$ cat src/rtl/fir_coeff_loader.sv
// rtl/fir_coeff_loader.sv - shadow/active coefficient bank loader for the 16-tap FIR
module fir_coeff_loader #(
    parameter int NTAPS = 16,
    parameter int CW    = 16
) (
    input  logic                  clk,
    input  logic                  rst,
    input  logic                  load_start,
    input  logic                  load_abort,
    input  logic                  cfg_valid,
    output logic                  cfg_ready,
    input  logic [CW-1:0]         cfg_data,
    input  logic                  cfg_last,
    input  logic                  sample_en,
    output logic [NTAPS*CW-1:0]   coeff_flat,
    output logic                  busy,
    output logic                  done,
    output logic                  err,
    output logic [3:0]            coeff_ver
);
    localparam int IW = $clog2(NTAPS);

    typedef enum logic [1:0] {IDLE, LOAD, PEND} state_t;

    state_t        state;
    logic [IW-1:0] idx;
    logic [CW-1:0] shadow [NTAPS];
    logic          fire;
    logic          at_end;

    assign fire   = cfg_valid & cfg_ready;
    assign at_end = (idx == IW'(NTAPS - 1));

    // coeff_flat is the active bank itself, so it can only move on a commit edge
    always_ff @(posedge clk or posedge rst) begin
        if (rst) begin
            state      <= IDLE;
            idx        <= '0;
            cfg_ready  <= 1'b0;
            busy       <= 1'b0;
            done       <= 1'b0;
            err        <= 1'b0;
            coeff_ver  <= '0;
            coeff_flat <= '0;
            for (int k = 0; k < NTAPS; k++) shadow[k] <= '0;
        end else begin
            done <= 1'b0;
            err  <= 1'b0;
            case (state)
                IDLE: begin
                    if (load_start && !load_abort) begin
                        state     <= LOAD;
                        idx       <= '0;
                        cfg_ready <= 1'b1;
                        busy      <= 1'b1;
                    end
                end
                LOAD: begin
                    if (load_abort) begin
                        state     <= IDLE;
                        cfg_ready <= 1'b0;
                        busy      <= 1'b0;
                    end else if (fire) begin
                        shadow[idx] <= cfg_data;
                        idx         <= idx + 1'b1;
                        if (cfg_last && at_end) begin
                            state     <= PEND;
                            cfg_ready <= 1'b0;
                        end else if (cfg_last || at_end) begin
                            // framing error: early or missing last; active bank untouched
                            state     <= IDLE;
                            cfg_ready <= 1'b0;
                            busy      <= 1'b0;
                            err       <= 1'b1;
                        end
                    end
                end
                PEND: begin
                    if (load_abort) begin
                        state <= IDLE;
                        busy  <= 1'b0;
                    end else if (sample_en) begin
                        for (int k = 0; k < NTAPS; k++) coeff_flat[k*CW +: CW] <= shadow[k];
                        coeff_ver <= coeff_ver + 1'b1;
                        done      <= 1'b1;
                        state     <= IDLE;
                        busy      <= 1'b0;
                    end
                end
                default: begin
                    state     <= IDLE;
                    cfg_ready <= 1'b0;
                    busy      <= 1'b0;
                end
            endcase
        end
    end
endmodule
$ cat config.mk
export PLATFORM = ihp-sg13g2
export DESIGN_NAME = fir_coeff_loader
export DESIGN_NICKNAME = d
export VERILOG_FILES = /design/src/rtl/fir_coeff_loader.sv
export SDC_FILE = /design/constraint.sdc
export NUM_CORES = 1
export LEC_CHECK = 0
export ABC_CLOCK_PERIOD_IN_PS = 9100
export BUFFER_PORTS_ARGS = -buffer_cell sg13g2_buf_2
export CAP_MARGIN = 20
export CORE_ASPECT_RATIO = 1.25
export CORE_MARGIN = 20
export CORE_UTILIZATION = 50
export CTS_BUF_LIST = sg13g2_buf_8
export DETAILED_ROUTE_END_ITERATION = 16
export PLACE_DENSITY_LB_ADDON = 0.2
export SKIP_CTS_REPAIR_TIMING = 1
export SYNTH_ARGS = -nofsm -noshare
export SYNTH_HDL_FRONTEND = slang
export SYNTH_SLANG_ARGS = --single-unit
$ cat constraint.sdc
create_clock -name clk -period 9.1 [get_ports clk]
set_input_delay 0.91 -clock clk [delete_from_list [all_inputs] [get_ports clk]]
set_output_delay 0.91 -clock clk [all_outputs]
set_load 0.1 [all_outputs]
==> results of run 1 <==
## kinds of logic after synthesis
group	after synthesis	share of synthesized area, %
DFF	526	68.93
muxes	512	24.88
buffers and inverters	113	4.203
and+or+nand+nor	56	1.495
AOI/OAI and AO/OA	12	0.3007
xor gates and xnor gates	5	0.1941
## state kept, by name (all words and copies together), names as in the netlist
signal / cells
busy: 1
err: 1
cfg_ready: 1
done: 1
state: 2
coeff_ver: 4
shadow: 256
idx: 4
coeff_flat: 256
## final timing paths
path	cells past startpoint	to	slack, ns	from
worst min register to register	1	coeff_ver[3]	0.30	coeff_ver[3]
worst min-delay path	1	coeff_ver[3]	0.30	coeff_ver[3]
max in group asynchronous	9	coeff_flat[147]	6.69	rst
min in group asynchronous	3	coeff_flat[156]	1.03	rst
worst max-delay path	10	coeff_flat[244]	6.39	sample_en
worst max register to register	9	coeff_flat[244]	6.65	state[1]
## cells in the mapped netlist, drive strengths merged (3+ instances only)
master       instances  area (um^2)
dlygate4sd2          9        130.6
xnor2                4        58.06
mux2               512         9301
nor4                 4        54.43
nor3                 4        65.32
nand2               11        83.46
dfrbpq             526        25770
nand4                5        54.43
o21ai                8        72.58
nand2b               3        27.22
nor2                11        83.46
nand3               10        90.72
inv                  8        43.55
buf                 95         1383
## through the flow
step | power (mW) | cells
finish | 4.744 | 1697
detailed placement | 3.429 | 1599
CTS | 4.756 | 1697
global route | 4.850 | 1697
floorplan | 3.420 | 1224
global placement | 3.426 | 1599
## report_power, final
part,switching (mW),total [mW],internal [mW]
logic,0.0723,0.122,0.0498
clock network,0.565,1.35,0.782
registers,0.0369,3.27,3.24
total,0.674,4.74,4.07
## cells in the final DEF, fill, tap and decap left out, types with 2 or more instances in the layout
| master | instances |
|---|---|
| a22oi_1 | 2 |
| buf_8 | 97 |
| a21oi_1 | 2 |
| nand4_1 | 5 |
| buf_1 | 194 |
| xnor2_1 | 4 |
| nand2b_1 | 3 |
| nor2_1 | 10 |
| nand3_1 | 10 |
| inv_1 | 7 |
| mux2_2 | 6 |
| mux2_1 | 506 |
| nor3_2 | 4 |
| or4_1 | 2 |
| nand2_1 | 10 |
| nor4_1 | 3 |
| inv_2 | 2 |
| buf_2 | 286 |
| dfrbpq_1 | 526 |
| o21ai_1 | 8 |
## cell type report
type	count	area, um^2	share of cell area, %
repair buffers	480	4003	9.495
multi-input cells	585	10040	23.83
clock buffers	97	2288	5.427
clock inverters	1	7.258	0.01722
inverters	8	45.36	0.1076
flip-flops and latches	526	25770	61.13
## per-layer routing
metal | routed length [um] | part of all wire [%] | vias up | GRT usage (%)
Metal5 | 0 | 0 | - | 0
Metal4 | 283 | 0.42 | 0 | 0
Metal2 | 34500 | 51 | 5059 | 20.39
Metal3 | 32820 | 49 | 51 | 15.65
Metal1 | - | - | 5666 | -
## worst reg2reg max path, delay by kind of cell, from the launching register on
family | cells | stage delay [ns]
buffers and inverters | 7 | 1.47
DFF | 1 | 0.27
muxes | 1 | 0.21
and+or+nand+nor | 1 | 0.38
==> results by group, run 1 <==
Worst setup path
  – Slowest cell on the critical path: nor4_1
  – CP endpoint kind: flip-flop
  – Worst Path Arrival: 2.93 ns
  – Worst endpoint required time: 9.33 ns
  – Crit Path Max Fanout: 8
  – Largest delay share family, worst path: buffers and inverters
  – Slowest Stage Delay on Critical Path: 0.34 ns
  – Setup Crit Path Kind: input pin to flip-flop
  – CP dominant cell by count: buf_1
  – Buf+Inv Stages, Crit Path: 8
  – Crit-path cells: buf_2 -> inv_1 -> nor4_1 -> buf_1 -> buf_1 -> buf_1 -> buf_1 -> buf_1 -> buf_1 -> mux2_1
  – Crit start category: input pin

STA
  – Final worst path period need: 2.706 ns
  – Final setup margin: 6.394 ns
  – Fmax: 0.3695 GHz
  – Max-fanout violation count: 1
  – Fin. max-slew vios: 0
  – Final worst path period share: 29.74%
  – Final Hold Viols: 0
  – Clock Skew: 0.01027 ns
  – Max transition margin: 76.13%
  – WHS: 0.2955 ns
  – Fin Setup TNS: 0 ns
  – RSZ-0062 raised after global routing: no
  – Worst-Margin Slew: 0.5985 ns
  – Final setup viols: 0

Floorplan
  – Io pins: 287
  – Initial Util: 50.60%
  – Die W: 284.6 um
  – Num rows: 80
  – Die Y: 345.7 um
  – Core area: 73880 um^2
  – Die Area: 98380 um^2
  – N_taps: 0

Detailed routing
  – Vias: 10.78k
  – Post-route DRC: 0
  – Vias/cell: 6.350
  – Routed WL per cell: 39.84 um
  – Drt pass-1 iters: 4
  – Initial DRC count: 324
  – Final WL: 67.60 mm
  – ANT nets after route: 0

Cells and area
  – Post-route cell area: 42160 um^2
  – Final net count: 1707
  – Utilization after layout: 57.06%
  – Antenna diode count: 0
  – Fill cells: 3490
  – Share of layout cells above drive strength 1: 23.45%
  – Area Growth Syn to Fin: 12.76%

Synthesis
  – Sequential fraction of the synthesis area: 68.93%
  – Post-Synthesis Cells: 1224
  – Syn avg cell area: 30.54 um^2
  – Post-synth top flop: dfrbpq_1
  – Synth cell types: 33
  – Syn Nets: 1247
  – Yosys reg bits: 526
  – Yosys Warn Count: 1
  – Synthesized area: 37380 um^2

Clocking
  – Root buf cell: buf_8
  – H-tree levels: 4
  – Worst-Skew Late Latency: 0.35 ns
  – TritonCTS clock tree: done
  – Max Root-Sink Buffers: 3
  – # clock sinks: 526
  – Inserted Clock Buffers: 83
  – Worst-path clk slew: 0.03 ns

Global routing
  – First-pass GRT wire length: 99.86 mm
  – GRT overflow: 0
  – Initial antenna violation count: 0
  – Global-route usage over all layers: 8.913%
  – Largest net degree at the start of global routing: 17
  – Vias in the first global route: 12.41k

Placed design
  – Pre-CTS WS: 5.988 ns
  – DP HPWL: 51.69 mm
  – I/O Buffers: 286
  – Placed Instance Area: 39860 um^2
  – GP Congestion: 0.5472

Pwr
  – PD cells: 112.5 nW/um^2
  – Peak supply drop: 1.378 mV
  – P_leak: 2290 nW

Run status
  – Failing checks: max-fanout violations
  – Status: complete, but fails checks

Run
  – # Max-Cap Violations: 0

Min path
  – Class of the worst hold path: flip-flop to flip-flop
Power figures use the tool's default switching activity.
==> inputs of run 2 (changes only) <==
Settings changed: ABC_CLOCK_PERIOD_IN_PS 9100 to 2700.
Clock period 9.1 ns to 2.7 ns, I/O delays scaled along.
==> results by group, run 2 (synthesis gave the netlist of run 1 again) <==
Run status
  – Status: complete, but fails checks
  – Failing checks: max-fanout violations

Cells and area
  – Regs by FF count: coeff_flat (256), shadow (256)
  – Antenna diode count: 0 (unchanged)
  – Final cell count without fillers: 1716 (+1.1%)
  – Utilization after layout: 57.34% (+0.28 points)
  – Area Growth Syn to Fin: 13.32%
  – Commonest non-fill, non-tap cell in the layout: dfrbpq_1
  – Share of layout cells above drive strength 1: 23.78% (+0.32 points)
  – Fill cells: 3527 (+1.1%)
  – Most frequent cells in the layout: dfrbpq_1 (526), mux2_1 (506), buf_2 (292)
  – Final net count: 1726 (+1.1%)

STA
  – WHS: 0.06787 ns (-0.2276 ns)
  – Clock Skew: 0.01144 ns (+0.001169 ns)
  – Max transition margin: 72.33% (-3.8 points)
  – Final worst path period share: 75.24%
  – Final Hold Viols: 0 (unchanged)
  – Final setup viols: 0 (unchanged)
  – RSZ-0062 raised after global routing: no
  – Worst-Margin Slew: 0.6939 ns (+0.09540 ns)
  – Max-fanout violation count: 1 (unchanged)
  – Final worst path period need: 2.031 ns
  – Fin. max-slew vios: 0 (unchanged)
  – Fin Setup TNS: 0 ns (unchanged)
  – Fmax: 0.4923 GHz

Clocking
  – Worst-Skew Late Latency: 0.35 ns (about the same)
  – TritonCTS clock tree: done
  – Inserted Clock Buffers: 83 (unchanged)
  – Root buf cell: buf_8
  – Max Root-Sink Buffers: 3 (unchanged)
  – # clock sinks: 526 (unchanged)
  – H-tree levels: 4 (unchanged)
  – Worst-path clk slew: 0.04 ns (about the same)

Pwr
  – PD cells: 378.1 nW/um^2 (+240%)
  – Peak supply drop: 3.238 mV (+130%)
  – P_leak: 2274 nW (-0.72%)
  – Internal: 13.71 mW (+240%)
  – Comb pwr share: 2.6% (about the same)
  – Switch share: 14.38% (+0.17 points)
  – Clk pwr share: 28.5% (about the same)
  – Sequential share of power: 68.9% (about the same)
  – Net Switching: 2.304 mW (+240%)

Detailed routing
  – Initial DRC count: 363 (+12%)
  – Vias: 10.82k (+0.45%)
  – ANT nets after route: 0 (unchanged)
  – Post-route DRC: 0 (unchanged)
  – Final WL: 67.82 mm (+0.32%)
  – Drt pass-1 iters: 4 (unchanged)
  – Vias/cell: 6.308 (-0.67%)
  – Routed WL per cell: 39.52 um (-0.79%)

Worst setup path
  – Worst R2R Start: state[1]
  – Crit Path Max Fanout: 8 (unchanged)
  – Critical Path Start: state[1]
  – Worst Path Arrival: 2.26 ns (-0.67 ns)
  – Worst endpoint required time: 2.93 ns (-6.40 ns)
  – CP endpoint kind: flip-flop
  – Setup slack, reg-to-reg: 0.67 ns (-5.98 ns)
  – Setup Crit Path Kind: flip-flop to flip-flop
  – Crit start category: flip-flop
  – Reg2Reg Depth: 6 (-3)

Run
  – # Max-Cap Violations: 0 (unchanged)

Min path
  – Hold Startpoint: load_abort
  – Class of the worst hold path: input pin to flip-flop
  – Worst Hold Depth: 2 (+1)

Floorplan
  – Die Area: 98380 um^2 (unchanged)
  – Die Y: 345.7 um (unchanged)
  – Num rows: 80 (unchanged)
  – Core area: 73880 um^2 (unchanged)
  – Die W: 284.6 um (unchanged)
  – Io pins: 287 (unchanged)
  – N_taps: 0 (unchanged)
  – Initial Util: 50.60% (unchanged)

Placed design
  – Placed Cells: 1618 (+1.2%)
  – I/O Buffers: 286 (unchanged)
  – GP Congestion: 0.5526 (+0.99%)
  – DP HPWL: 52.27 mm (+1.1%)

Global routing
  – Vias in the first global route: 12.38k (-0.27%)
  – Global-route usage over all layers: 8.962% (+0.049 points)
  – Largest net degree at the start of global routing: 17 (unchanged)
  – First-pass GRT wire length: 100.0 mm (+0.18%)
  – Initial antenna violation count: 0 (unchanged)
  – GRT overflow: 0 (unchanged)
-- run 2: changes by cell type in the layout (fill, tap and decap cells not counted), sizes merged --
| cell | previous run | this run |
|---|---|---|
| buf | 577 | 596 |
-- run 2: layout make-up --
cell class / instances / area (um^2) / share of cell area, %
clock inverters: 1 / 7.258 / 0.01713
clock buffers: 97 / 2288 / 5.401
repair buffers: 499 / 4199 / 9.911
flip-flops and latches: 526 / 25770 / 60.83
inverters: 8 / 56.25 / 0.1328
multi-input cells: 585 / 10040 / 23.71
-- run 2: worst max-delay path, stage by stage (launching register included) --
cell	delay (ns)
dfrbpq_1	0.27
inv_1	0.08
nor4_1	0.58
buf_2	0.30
buf_1	0.21
buf_1	0.25
mux2_1	0.21
-- run 2: path summary, 6_finish.rpt --
path | to
max in group asynchronous | coeff_flat[175]
hold reg to reg | coeff_ver[3]
hold / removal | state[1]
setup reg to reg | coeff_flat[226]
setup / recovery | coeff_flat[226]
min in group asynchronous | shadow[109]
-- run 2: power by group through the flow --
stage	sequential, mW	combinational [mW]	clock [mW]
after floorplan	11.1	0.298	0
after global placement	11.2	0.412	0
after detailed placement	11.2	0.419	0
after CTS	11.0	0.421	4.61
after global routing	11.1	0.458	4.87
final	11.0	0.416	4.56
-- run 2: stage by stage --
step / area [um^2] / setup slack [ns] / power [mW]
4_1_cts: 42360 / 0.6608 / 16.07
6_report: 42360 / 0.6686 / 16.02
5_1_grt: 42360 / 0.4708 / 16.39
3_3_place_gp: 40070 / 0.6769 / 11.56
3_5_place_dp: 40070 / 0.6521 / 11.57
2_1_floorplan: 37400 / 1.067 / 11.41
-- run 2: routing by layer --
| layer | global-route usage, % | routed length (um) | vias to the layer above |
|---|---|---|---|
| Metal2 | 20.69 | 34560 | 5051 |
| Metal1 | - | - | 5708 |
| Metal5 | 0 | 13 | - |
| Metal4 | 0.05193 | 501 | 2 |
| Metal3 | 15.55 | 32740 | 63 |
==> inputs of run 3 (changes only) <==
Settings changed: ABC_CLOCK_PERIOD_IN_PS 2700 to 1800.
Clock period 2.7 ns to 1.8 ns, I/O delays scaled along.
==> results by group, run 3 (synthesis gave the netlist of run 1 again) <==
STA
  – Final worst path period share: 90.52%
  – Final setup margin: 0.1706 ns (-0.4979 ns)
  – Fmax: 0.6137 GHz
  – Clock Skew: 0.008103 ns (-0.003336 ns)
  – Max transition margin: 83.69% (+11 points)
  – RSZ-0062 raised after global routing: no
  – Max-fanout violation count: 1 (unchanged)
  – WHS: 0.05113 ns (-0.01674 ns)
  – Fin Setup TNS: 0 ns (unchanged)
  – Final Hold Viols: 0 (unchanged)
  – Fin. max-slew vios: 0 (unchanged)
  – Final worst path period need: 1.629 ns
  – Worst-Margin Slew: 0.4090 ns (-0.2848 ns)
  – Final setup viols: 0 (unchanged)

Global routing
  – Largest net degree at the start of global routing: 17 (unchanged)
  – Global-route usage over all layers: 8.981% (+0.019 points)
  – Vias in the first global route: 12.46k (+0.66%)
  – First-pass GRT wire length: 100.0 mm (about the same)
  – GRT overflow: 0 (unchanged)
  – Initial antenna violation count: 0 (unchanged)

Pwr
  – Comb pwr share: 2.6% (about the same)
  – Peak supply drop: 9.012 mV (+180%)
  – P_leak: 2266 nW (-0.34%)
  – Sequential share of power: 68.9% (about the same)
  – Internal: 20.58 mW (+50%)
  – Net Switching: 3.421 mW (+49%)
  – Clk pwr share: 28.4% (about the same)
  – Switch share: 14.25% (-0.13 points)
  – PD cells: 561.2 nW/um^2 (+48%)

Run status
  – Status: complete, but fails checks
  – Failing checks: max-fanout violations

Clocking
  – Root buf cell: buf_8
  – Inserted Clock Buffers: 83 (unchanged)
  – TritonCTS clock tree: done
  – Worst-path clk slew: 0.03 ns (about the same)
  – H-tree levels: 4 (unchanged)
  – Max Root-Sink Buffers: 3 (unchanged)
  – # clock sinks: 526 (unchanged)
  – Worst-Skew Late Latency: 0.35 ns (about the same)

Floorplan
  – Initial Util: 50.60% (unchanged)
  – Core area: 73880 um^2 (unchanged)
  – N_taps: 0 (unchanged)
  – Num rows: 80 (unchanged)
  – Io pins: 287 (unchanged)
  – Die W: 284.6 um (unchanged)
  – Die Area: 98380 um^2 (unchanged)
  – Die Y: 345.7 um (unchanged)

Worst setup path
  – Setup Crit Path Kind: input pin to flip-flop
  – Reg2Reg Depth: 6 (unchanged)
  – Reg-to-Reg End: shadow[213]
  – Worst R2R Start: state[1]
  – Crit start category: input pin
  – Worst endpoint required time: 2.03 ns (-0.90 ns)
  – Setup slack, reg-to-reg: 0.22 ns (-0.45 ns)
  – Crit Path Max Fanout: 8 (unchanged)
  – Worst Path Arrival: 1.86 ns (-0.40 ns)
  – CP endpoint kind: flip-flop

Cells and area
  – Regs by FF count: coeff_flat (256), shadow (256)
  – Area Growth Syn to Fin: 14.40%
  – Share of layout cells above drive strength 1: 25.73% (+2.0 points)
  – Final net count: 1755 (+1.7%)
  – Antenna diode count: 0 (unchanged)
  – Fill cells: 3468 (-1.7%)
  – Most frequent cells in the layout: dfrbpq_1 (526), mux2_1 (506), buf_2 (325)
  – Utilization after layout: 57.89% (+0.55 points)
  – Final cell count without fillers: 1745 (+1.7%)
  – Commonest non-fill, non-tap cell in the layout: dfrbpq_1

Detailed routing
  – Final WL: 68.21 mm (+0.58%)
  – Vias: 10.96k (+1.3%)
  – Drt pass-1 iters: 4 (unchanged)
  – ANT nets after route: 0 (unchanged)
  – Routed WL per cell: 39.09 um (-1.1%)
  – Initial DRC count: 347 (-4.4%)
  – Post-route DRC: 0 (unchanged)
  – Vias/cell: 6.282 (-0.41%)

Placed design
  – DP HPWL: 52.65 mm (+0.73%)
  – Placed Cells: 1646 (+1.7%)
  – Pre-CTS WS: 0.1226 ns (-0.5294 ns)
  – GP Congestion: 0.5434 (-1.7%)
  – I/O Buffers: 286 (unchanged)

Min path
  – Hold EP: shadow[68]
  – Class of the worst hold path: input pin to flip-flop
  – Worst Hold Depth: 2 (unchanged)
  – Hold Startpoint: cfg_data[4]

Run
  – # Max-Cap Violations: 0 (unchanged)
## run 3: cell count changes in the layout (fill, tap and decap cells not counted)
cell / delta
buf_8: +7
buf_2: +33
dlygate4sd3_1: +1
nor4_2: +1
nor4_1: -1
buf_1: -12
## run 3: how the worst max path moves through the flow
stage          cells after the start  slack [ns]              end        from
2_1_floorplan                      8        0.18      shadow[208]   cfg_ready
3_3_place_gp                       7        0.16  coeff_flat[248]    state[1]
3_5_place_dp                       8        0.12  coeff_flat[105]    state[1]
4_1_cts                            8        0.11  coeff_flat[105]    state[1]
5_1_grt                            7        0.09       shadow[87]  load_abort
6_report                           8        0.17      shadow[213]  load_abort
## run 3: cell type report
cell class | instances | area (um^2) | area share [%]
clock inverter | 1 | 7.258 | 0.01697
timing repair buffer | 528 | 4592 | 10.74
multi-input combinational | 585 | 10060 | 23.51
sequential | 526 | 25770 | 60.25
inverter | 8 | 56.25 | 0.1315
clock buffer | 97 | 2288 | 5.350
## run 3: worst max-delay path, cell delays in order
cell	delay, ns
dlygate4sd3_1	0.36
buf_2	0.11
nor2_1	0.19
nand4_1	0.27
nor3_2	0.20
buf_8	0.14
buf_1	0.20
mux2_1	0.21
## run 3: stage by stage
| step | area (um^2) | total power, mW |
|---|---|---|
| final | 42770 | 24.00 |
| after floorplan | 37400 | 17.12 |
| after global routing | 42770 | 24.54 |
| after CTS | 42740 | 24.08 |
| after detailed placement | 40440 | 17.35 |
| after global placement | 40440 | 17.34 |
## run 3: power groups by stage
stage / clock network (mW) / logic (mW) / registers, mW
floorplan: 0 / 0.448 / 16.7
global placement: 0 / 0.631 / 16.7
detailed placement: 0 / 0.642 / 16.7
CTS: 6.88 / 0.643 / 16.6
global route: 7.27 / 0.700 / 16.6
finish: 6.82 / 0.636 / 16.5
## run 3: metal layers
| layer | wire (um) | global-route usage, % | share of wire, % | vias to the layer above |
|---|---|---|---|---|
| Metal1 | - | - | - | 5772 |
| Metal3 | 33200 | 15.78 | 49 | 54 |
| Metal5 | 5 | 0 | 0.0073 | - |
| Metal2 | 34650 | 20.54 | 51 | 5134 |
| Metal4 | 361 | 0 | 0.53 | 2 |
